## src/rtl/fetch_stage.sv

```systemverilog
// fetch_stage: MIPS instruction-fetch stage; PC register, imem address,
// IF/ID pipeline register, redirect/stall/flush handling, perf counters.
//
// Ports:
//   clock, reset          rising-edge clock, synchronous active-high reset
//   stall, flush          hazard-unit hold / bubble requests
//   branch_taken/_target  ID-stage taken branch and its destination
//   jump/jump_target      ID-stage j/jal and its destination
//   imem_addr, imem_data  combinational instruction-memory read port
//   pc                    current PC register
//   if_id_instr/_pc_plus4/_valid  IF/ID register (valid 0 = bubble)
//   fetch_count, stall_count, flush_count  performance counters
module fetch_stage #(
    parameter logic [31:0] RESET_PC    = 32'h0000_0000,
    parameter int          FLUSH_CNT_W = 16
) (
    input  logic                   clock,
    input  logic                   reset,
    input  logic                   stall,
    input  logic                   flush,
    input  logic                   branch_taken,
    input  logic [31:0]            branch_target,
    input  logic                   jump,
    input  logic [31:0]            jump_target,
    output logic [31:0]            imem_addr,
    input  logic [31:0]            imem_data,
    output logic [31:0]            pc,
    output logic [31:0]            if_id_instr,
    output logic [31:0]            if_id_pc_plus4,
    output logic                   if_id_valid,
    output logic [31:0]            fetch_count,
    output logic [31:0]            stall_count,
    output logic [FLUSH_CNT_W-1:0] flush_count
);

    localparam logic [FLUSH_CNT_W-1:0] FLUSH_ONE =
        {{(FLUSH_CNT_W-1){1'b0}}, 1'b1};
    localparam logic [FLUSH_CNT_W-1:0] FLUSH_MAX = '1;

    logic        redirect;
    logic [31:0] target_raw;
    logic [31:0] target;
    logic [31:0] pc_plus4;
    logic [FLUSH_CNT_W-1:0] flush_next;

    assign redirect   = branch_taken | jump;
    // Branch wins when both branch and jump resolve in the same cycle.
    assign target_raw = branch_taken ? branch_target : jump_target;
    assign target     = {target_raw[31:2], 2'b00};
    assign pc_plus4   = pc + 32'd4;
    assign imem_addr  = pc;

    // Bubble counter saturates rather than wrapping.
    assign flush_next = (flush_count == FLUSH_MAX) ?
                        flush_count : flush_count + FLUSH_ONE;

    always_ff @(posedge clock) begin
        if (reset) begin
            pc             <= RESET_PC;
            if_id_instr    <= 32'd0;
            if_id_pc_plus4 <= 32'd0;
            if_id_valid    <= 1'b0;
            fetch_count    <= 32'd0;
            stall_count    <= 32'd0;
            flush_count    <= '0;
        end else if (redirect) begin
            // Word fetched this cycle is on the wrong path: drop it.
            pc             <= target;
            if_id_instr    <= 32'd0;
            if_id_pc_plus4 <= 32'd0;
            if_id_valid    <= 1'b0;
            flush_count    <= flush_next;
        end else if (stall) begin
            stall_count <= stall_count + 32'd1;
            // PC holds, but a concurrent flush still bubbles IF/ID.
            if (flush) begin
                if_id_instr    <= 32'd0;
                if_id_pc_plus4 <= 32'd0;
                if_id_valid    <= 1'b0;
                flush_count    <= flush_next;
            end
        end else if (flush) begin
            pc             <= pc_plus4;
            if_id_instr    <= 32'd0;
            if_id_pc_plus4 <= 32'd0;
            if_id_valid    <= 1'b0;
            flush_count    <= flush_next;
        end else begin
            pc             <= pc_plus4;
            if_id_instr    <= imem_data;
            if_id_pc_plus4 <= pc_plus4;
            if_id_valid    <= 1'b1;
            fetch_count    <= fetch_count + 32'd1;
        end
    end

endmodule

```

## config.mk

```make
export PLATFORM = ihp-sg13g2
export DESIGN_NAME = fetch_stage
export DESIGN_NICKNAME = d
export VERILOG_FILES = /design/src/rtl/fetch_stage.sv
export SDC_FILE = /design/constraint.sdc
export NUM_CORES = 1
export LEC_CHECK = 0
export BUFFER_PORTS_ARGS = -buffer_cell sg13g2_buf_2
export CAP_MARGIN = 5
export CORE_ASPECT_RATIO = 0.75
export CORE_MARGIN = 20
export CORE_UTILIZATION = 48
export DETAILED_ROUTE_END_ITERATION = 16
export HOLD_SLACK_MARGIN = 0.15
export PLACE_DENSITY = 0.81
export SYNTH_ARGS = -nofsm -noshare
export SYNTH_HDL_FRONTEND = slang
export SYNTH_SLANG_ARGS = --single-unit
```

## constraint.sdc

```tcl
create_clock -name clock -period 1.75 [get_ports clock]
set_input_delay 0.525 -clock clock [delete_from_list [all_inputs] [get_ports clock]]
set_output_delay 0.525 -clock clock [all_outputs]
set_load 0.01 [all_outputs]
```

==> results of run 1 <==
[state kept, by name, indices dropped and copies added (netlist names)]
name and flops:
imem_addr 30, if_id_pc_plus4 30, flush_count 16, fetch_count 32, if_id_instr 32, stall_count 32, if_id_valid 1
[power groups by stage]
stage | logic, mW | clock network [mW] | registers (mW)
after floorplan | 0.335 | 0 | 5.53
after global placement | 0.569 | 0 | 5.53
after detailed placement | 0.579 | 0 | 5.54
after CTS | 0.583 | 4.11 | 5.49
after global routing | 0.654 | 4.29 | 5.50
final | 0.591 | 4.08 | 5.49
[kinds of logic after synthesis]
kind of cell | count (synthesis) | share of synthesized area [%]
flip-flops | 173 | 48.95
multiplexers | 3 | 0.3144
AND/OR/NAND/NOR | 481 | 25.00
XOR/XNOR | 83 | 6.959
AO/OA/AOI/OAI | 200 | 11.32
other | 2 | 0.08384
buffers and inverters | 159 | 7.368
[area by class of cell]
| cell class | count | share of cell area (%) |
|---|---|---|
| flip-flops and latches | 173 | 37.18 |
| multi-input cells | 767 | 33.11 |
| repair buffers | 433 | 16.53 |
| clock buffers | 49 | 6.598 |
| tie cells | 179 | 5.699 |
| inverters | 24 | 0.5731 |
| clock inverters | 13 | 0.3104 |
[placed cells by master, fill, tap and decap left out, drive strengths merged]
cell type  synthesis  layout
nor3              22      22
nand4             45      45
and4              13      13
xnor2             35      35
a221oi            18      18
nand3             41      41
and2              44      44
a21oi             95      95
nand3b             4       4
nand2             64      64
a21o               1       1
or3               18      18
nand2b            13      13
inv               24      37
nor2b             28      28
buf              135     482
mux2               3       3
nor2             159     159
or4                5       5
and3               7       7
xor2              48      48
tiehi              1     173
tielo              1       6
o21ai             64      64
dfrbpq           173     173
or2                3       3
nor4              15      15
a22oi             22      22
[routing by layer]
metal / vias to the layer above / wire length [um]
Metal1: 4741 / -
Metal2: 4185 / 23490
Metal3: 264 / 18170
Metal4: 8 / 1980
Metal5: - / 50
[Yosys cell counts, types with 7 or more instances]
| cell | number |
|---|---|
| dfrbpq_1 | 173 |
| inv_1 | 24 |
| a21oi_1 | 94 |
| buf_4 | 8 |
| a22oi_1 | 22 |
| a221oi_1 | 18 |
| and2_1 | 44 |
| nand2b_1 | 12 |
| nor2b_1 | 28 |
| and4_1 | 13 |
| buf_1 | 100 |
| or3_1 | 18 |
| o21ai_1 | 64 |
| nand2_1 | 64 |
| xor2_1 | 48 |
| nor4_1 | 13 |
| buf_2 | 23 |
| xnor2_1 | 35 |
| nor2_1 | 159 |
| nand3_1 | 41 |
| and3_1 | 7 |
| nor3_1 | 18 |
| nand4_1 | 45 |
[critical path, cell delays in order (launching register included)]
cell	delay, ps
dfrbpq_1	270
nand4_1	300
nor3_1	410
nand3_1	240
a221oi_1	200
nor2_1	70
[worst paths after layout]
kind | endpoint | slack, ps
worst min register to register | if_id_valid$_SDFFE_PP0P_ | 290
worst max register to register | imem_addr[19]$_SDFFE_PP0P_ | 140
worst max-delay path | imem_addr[19]$_SDFFE_PP0P_ | 140
worst min-delay path | if_id_valid$_SDFFE_PP0P_ | 290
==> flow_metrics.tcl, run 1 <==
set metrics [dict create \
    drtIter0Drc 514 \
    grtUsagemetal3_pct 16.23 \
    p_leak_nw 870.0 \
    ir_drop_mv 10.41 \
    startpoint "imem_addr[5]$_SDFFE_PP0P_" \
    syn_area_mm2 0.01731 \
    rsz0062_at_grt "no" \
    n_fill_cell 1803 \
    synth_top_area_share_pct 48.95 \
    avgRoutedWirePerCell_um 26.68 \
    max_freq_mhz 621.3 \
    grt_first_pass_wirelength_mm 65.82 \
    synth.avg_cell_area_um2 15.72 \
    cts_buffer_depth 3 \
    maxCapViolCount 0 \
    wirelength_mm 43.70 \
    hpwl_mm 35.38 \
    yosys_warnings 1 \
    grt_overflow_total 0 \
    nets 1729 \
    grt_usage_pct 10.66 \
    violations "fanout limit" \
    synth_area_leaders "dfrbpq_1 (49%), nor2_1 (6.7%), a21oi_1 (4.9%), buf_1 (4.2%), xor2_1 (4.0%)" \
    grt_use_metal2_pct 27.31 \
    start_util_pct 49.82 \
    vias 9198 \
    hold_buffers 0 \
    place_congestion 0.6038 \
    io_pins 311 \
    r2r_start "imem_addr[5]$_SDFFE_PP0P_" \
    worst_hold_slack_ps 290.3 \
    drive_gt1_share_pct 22.71 \
    syn_inst 1101 \
    fp-row-count 42 \
    finalClockSkew_ps 6.767 \
    synth-seq-area-share_pct 48.95 \
    ant_nets 0 \
    grt_pass1_vias 9176 \
    multi_input_area_mm2 0.007548 \
    status "complete, but fails checks" \
    combPwrFrac_pct 5.8 \
    tightest_slew_ps 404.5 \
    ff_latch_area_mm2 0.008475 \
    clk_latency_ps 370 \
    period_share_pct 91.98 \
    arrival_ps 1860 \
    setup_viol 0 \
    diodes 0 \
    htree_levels 5 \
    critPathCaptureType "flop" \
    cts_sinks 173 \
    drv_fanout 1 \
    dieHeight_um 204.5 \
    taps 0 \
    finalPower_mw 10.16 \
    grt_antenna_before_repair 0 \
    grt-busiest-layer "Metal2" \
    dieArea_mm2 0.05302 \
    root_buffer "buf_8" \
    dr.pass1.iters 5 \
    cp_max_fo 6 \
    power_density_mw_per_mm2 445.9 \
    clkSlewWorstSetupHoldPaths_ps 30 \
    pre_cts_ws_ps -1.614 \
    placed_cells 1576 \
    numCtsBuffers 49 \
    hold_violations 0 \
    cts_tree "built" \
    min_period_ps 1610 \
    power_frac_seq_pct 54.0 \
    cts_setup_buffers 0 \
    ys_ff_latch 173 \
    area_delta_synth_final_pct 31.67 \
    p_int_mw 8.412 \
    gr-usage-metal4_pct 0.4364 \
    drc_errors 0 \
    cts_resized 0 \
    clkPwrFrac_pct 40.1 \
    rr_worst_depth 5 \
    viasPerCell 5.615 \
    post-route-util_pct 65.60 \
    fin_area_mm2 0.02280 \
    holdCritPathClass "reg -> reg" \
    swShare_pct 17.23 \
    synth_area_leader_cell "dfrbpq_1" \
    holdCritStartpoint "if_id_valid$_SDFFE_PP0P_" \
    final_max_slew_viol_count 0 \
    port_buffers 300 \
    synth_cell_types 35 \
    die-width_um 259.3 \
    tns_ps 0 \
    dpl_cell_area_mm2 0.02122 \
    max_slew_margin_pct 83.87 \
    required_ps 2000 \
    crit_path_start_kind "flop" \
    setup_slack_ps 140.4 \
    core_mm2 0.03475 \
    path_class "reg -> reg" \
    switching_power_mw 1.751 \
    grt_max_degree 17 \
    instances_no_fill 1638 \
    synth_ff_type "dfrbpq_1" \
    hold_depth 2 \
]
Power figures use the tool's default switching activity.
==> run 2, diff against run 1 <==
Settings changed: ABC_CLOCK_PERIOD_IN_PS set to 1400.
Clock period 1.75 ns to 1.4 ns, I/O delays scaled along.
==> run 2 against run 1 <==
Net effect:
- sequential power increased by 25%
- die area unchanged
- routed wire length increased by 0.88%
- first-iteration DRC count decreased by 4.5%
- count of clock-buffer cells in the layout unchanged
- critical endpoint is now if_id_pc_plus4[25]$_SDFFE_PP0P_
- power increased by 25%
- the flow still finishes with violations (fanout limit)
- maximum frequency increased by 20%
- global-route usage about the same
==> flow_metrics.tcl, run 2 (same netlist as run 1, synthesis figures left out) <==
set metrics [dict create \
    drtIter0Drc 491 \
    hold_buffers 0 \
    clk_latency_ps 370 \
    dieHeight_um 204.5 \
    tns_ps 0 \
    fp-row-count 42 \
    grt_usage_pct 10.70 \
    wl_metal4_mm 1.305 \
    finalClockSkew_ps 6.292 \
    post-route-util_pct 67.29 \
    finalPower_mw 12.72 \
    diodes 0 \
    worst_hold_slack_ps 234.8 \
    n_fill_cell 1749 \
    tightest_slew_ps 274.5 \
    grt_pass1_vias 9339 \
    metal3_wirelength_mm 18.48 \
    holdPathEnd "if_id_instr[16]$_SDFFE_PP0P_" \
    rr_worst_depth 7 \
    rr_endpoint "if_id_pc_plus4[25]$_SDFFE_PP0P_" \
    vias 9260 \
    fin_area_mm2 0.02338 \
    setup_viol 0 \
    cts_tree "built" \
    taps 0 \
    instances_no_fill 1691 \
    final_cell_mix "buf_2 (323), dfrbpq_1 (173), tiehi (173)" \
    area_delta_synth_final_pct 35.07 \
    numCtsBuffers 49 \
    cts_sinks 173 \
    nets 1782 \
    status "complete, but fails checks" \
    period_share_pct 95.56 \
    crit_path_start_kind "flop" \
    maxCapViolCount 0 \
    cp_max_fo 7 \
    dieArea_mm2 0.05302 \
    dpl_cell_area_mm2 0.02171 \
    power_density_mw_per_mm2 544.2 \
    grt_first_pass_wirelength_mm 66.20 \
    max_freq_mhz 747.5 \
    final_max_slew_viol_count 0 \
    reg_top3 "fetch_count: 32 flops, if_id_instr: 32 flops, stall_count: 32 flops" \
    min_period_ps 1338 \
    wl_metal2_mm 24.30 \
    required_ps 1630 \
    start_util_pct 49.82 \
    placed_cells 1620 \
    port_buffers 300 \
    p_leak_nw 849.8 \
    max_slew_margin_pct 89.05 \
    rsz0062_at_grt "yes" \
    viasPerCell 5.476 \
    holdCritPathClass "in -> reg" \
    grt_max_degree 17 \
    drc_errors 0 \
    critPathCaptureType "flop" \
    clkSlewWorstSetupHoldPaths_ps 30 \
    dr.pass1.iters 5 \
    drv_fanout 1 \
    grt_overflow_total 0 \
    hold_violations 0 \
    ff2ff_setup_slack_ps 60 \
    ir_drop_mv 12.45 \
    core_mm2 0.03475 \
    cts_buffer_depth 3 \
    htree_levels 5 \
    setup_slack_ps 62.19 \
    hpwl_mm 35.70 \
    arrival_ps 1570 \
    root_buffer "buf_8" \
    io_pins 311 \
    violations "fanout limit" \
    path_class "reg -> reg" \
    drive_gt1_share_pct 23.95 \
    grt_antenna_before_repair 0 \
    avgRoutedWirePerCell_um 26.07 \
    final_common_cell "buf_2" \
    wirelength_mm 44.08 \
    hold_depth 3 \
    place_congestion 0.6125 \
    pre_cts_ws_ps -229.9 \
    die-width_um 259.3 \
    ant_nets 0 \
    holdCritStartpoint "imem_data[16]" \
    r2r_start "imem_addr[21]$_SDFFE_PP0P_" \
]
run 2: power breakdown:
group	internal [mW]	total, mW	switching, mW
clock	3.42	5.08	1.66
sequential	6.80	6.85	0.0504
combinational	0.330	0.797	0.466
run 2: worst max-delay path by stage:
stage,start,endpoint,slack [ps],depth (start not counted)
after global placement,branch_taken,fetch_count[17]$_SDFFE_PP0P_,-200,8
after CTS,fetch_count[15]$_SDFFE_PP0P_,fetch_count[29]$_SDFFE_PP0P_,30,7
final,imem_addr[21]$_SDFFE_PP0P_,if_id_pc_plus4[25]$_SDFFE_PP0P_,60,7
after detailed placement,branch_taken,if_id_instr[26]$_SDFFE_PP0P_,-230,9
after global routing,imem_addr[9]$_SDFFE_PP0P_,imem_addr[28]$_SDFFE_PP0P_,-10,6
after floorplan,jump,fetch_count[31]$_SDFFE_PP0P_,-180,9
run 2: final cells by class:
type	instances	area [um2]	area share, %
flip-flops and latches	173	8475	36.24
repair buffers	486	4333	18.53
clock buffers	49	1504	6.432
inverters	24	130.6	0.5587
multi-input cells	767	7571	32.38
tie cells	179	1299	5.556
clock inverters	13	70.76	0.3026
run 2: worst max-delay path, cell delays in order (launching register included):
cell      delay (ps)
dfrbpq_1         200
and4_2           230
nand4_1          120
buf_2            140
or3_2            220
buf_1            120
nand4_1           70
nand3_1          100
run 2: repair_timing:
item | CTS | global route
resized for setup | 1 | 8
setup endpoints to repair | 4 | 36
setup buffers | 0 | 9
pin swaps | 0 | 10
run 2: per-layer routing:
metal / part of all wire, % / global-route usage [%] / up-vias
Metal5: 0 / 0 / -
Metal4: 3.0 / 0 / 0
Metal3: 42 / 16.39 / 225
Metal2: 55 / 27.73 / 4187
Metal1: - / - / 4848
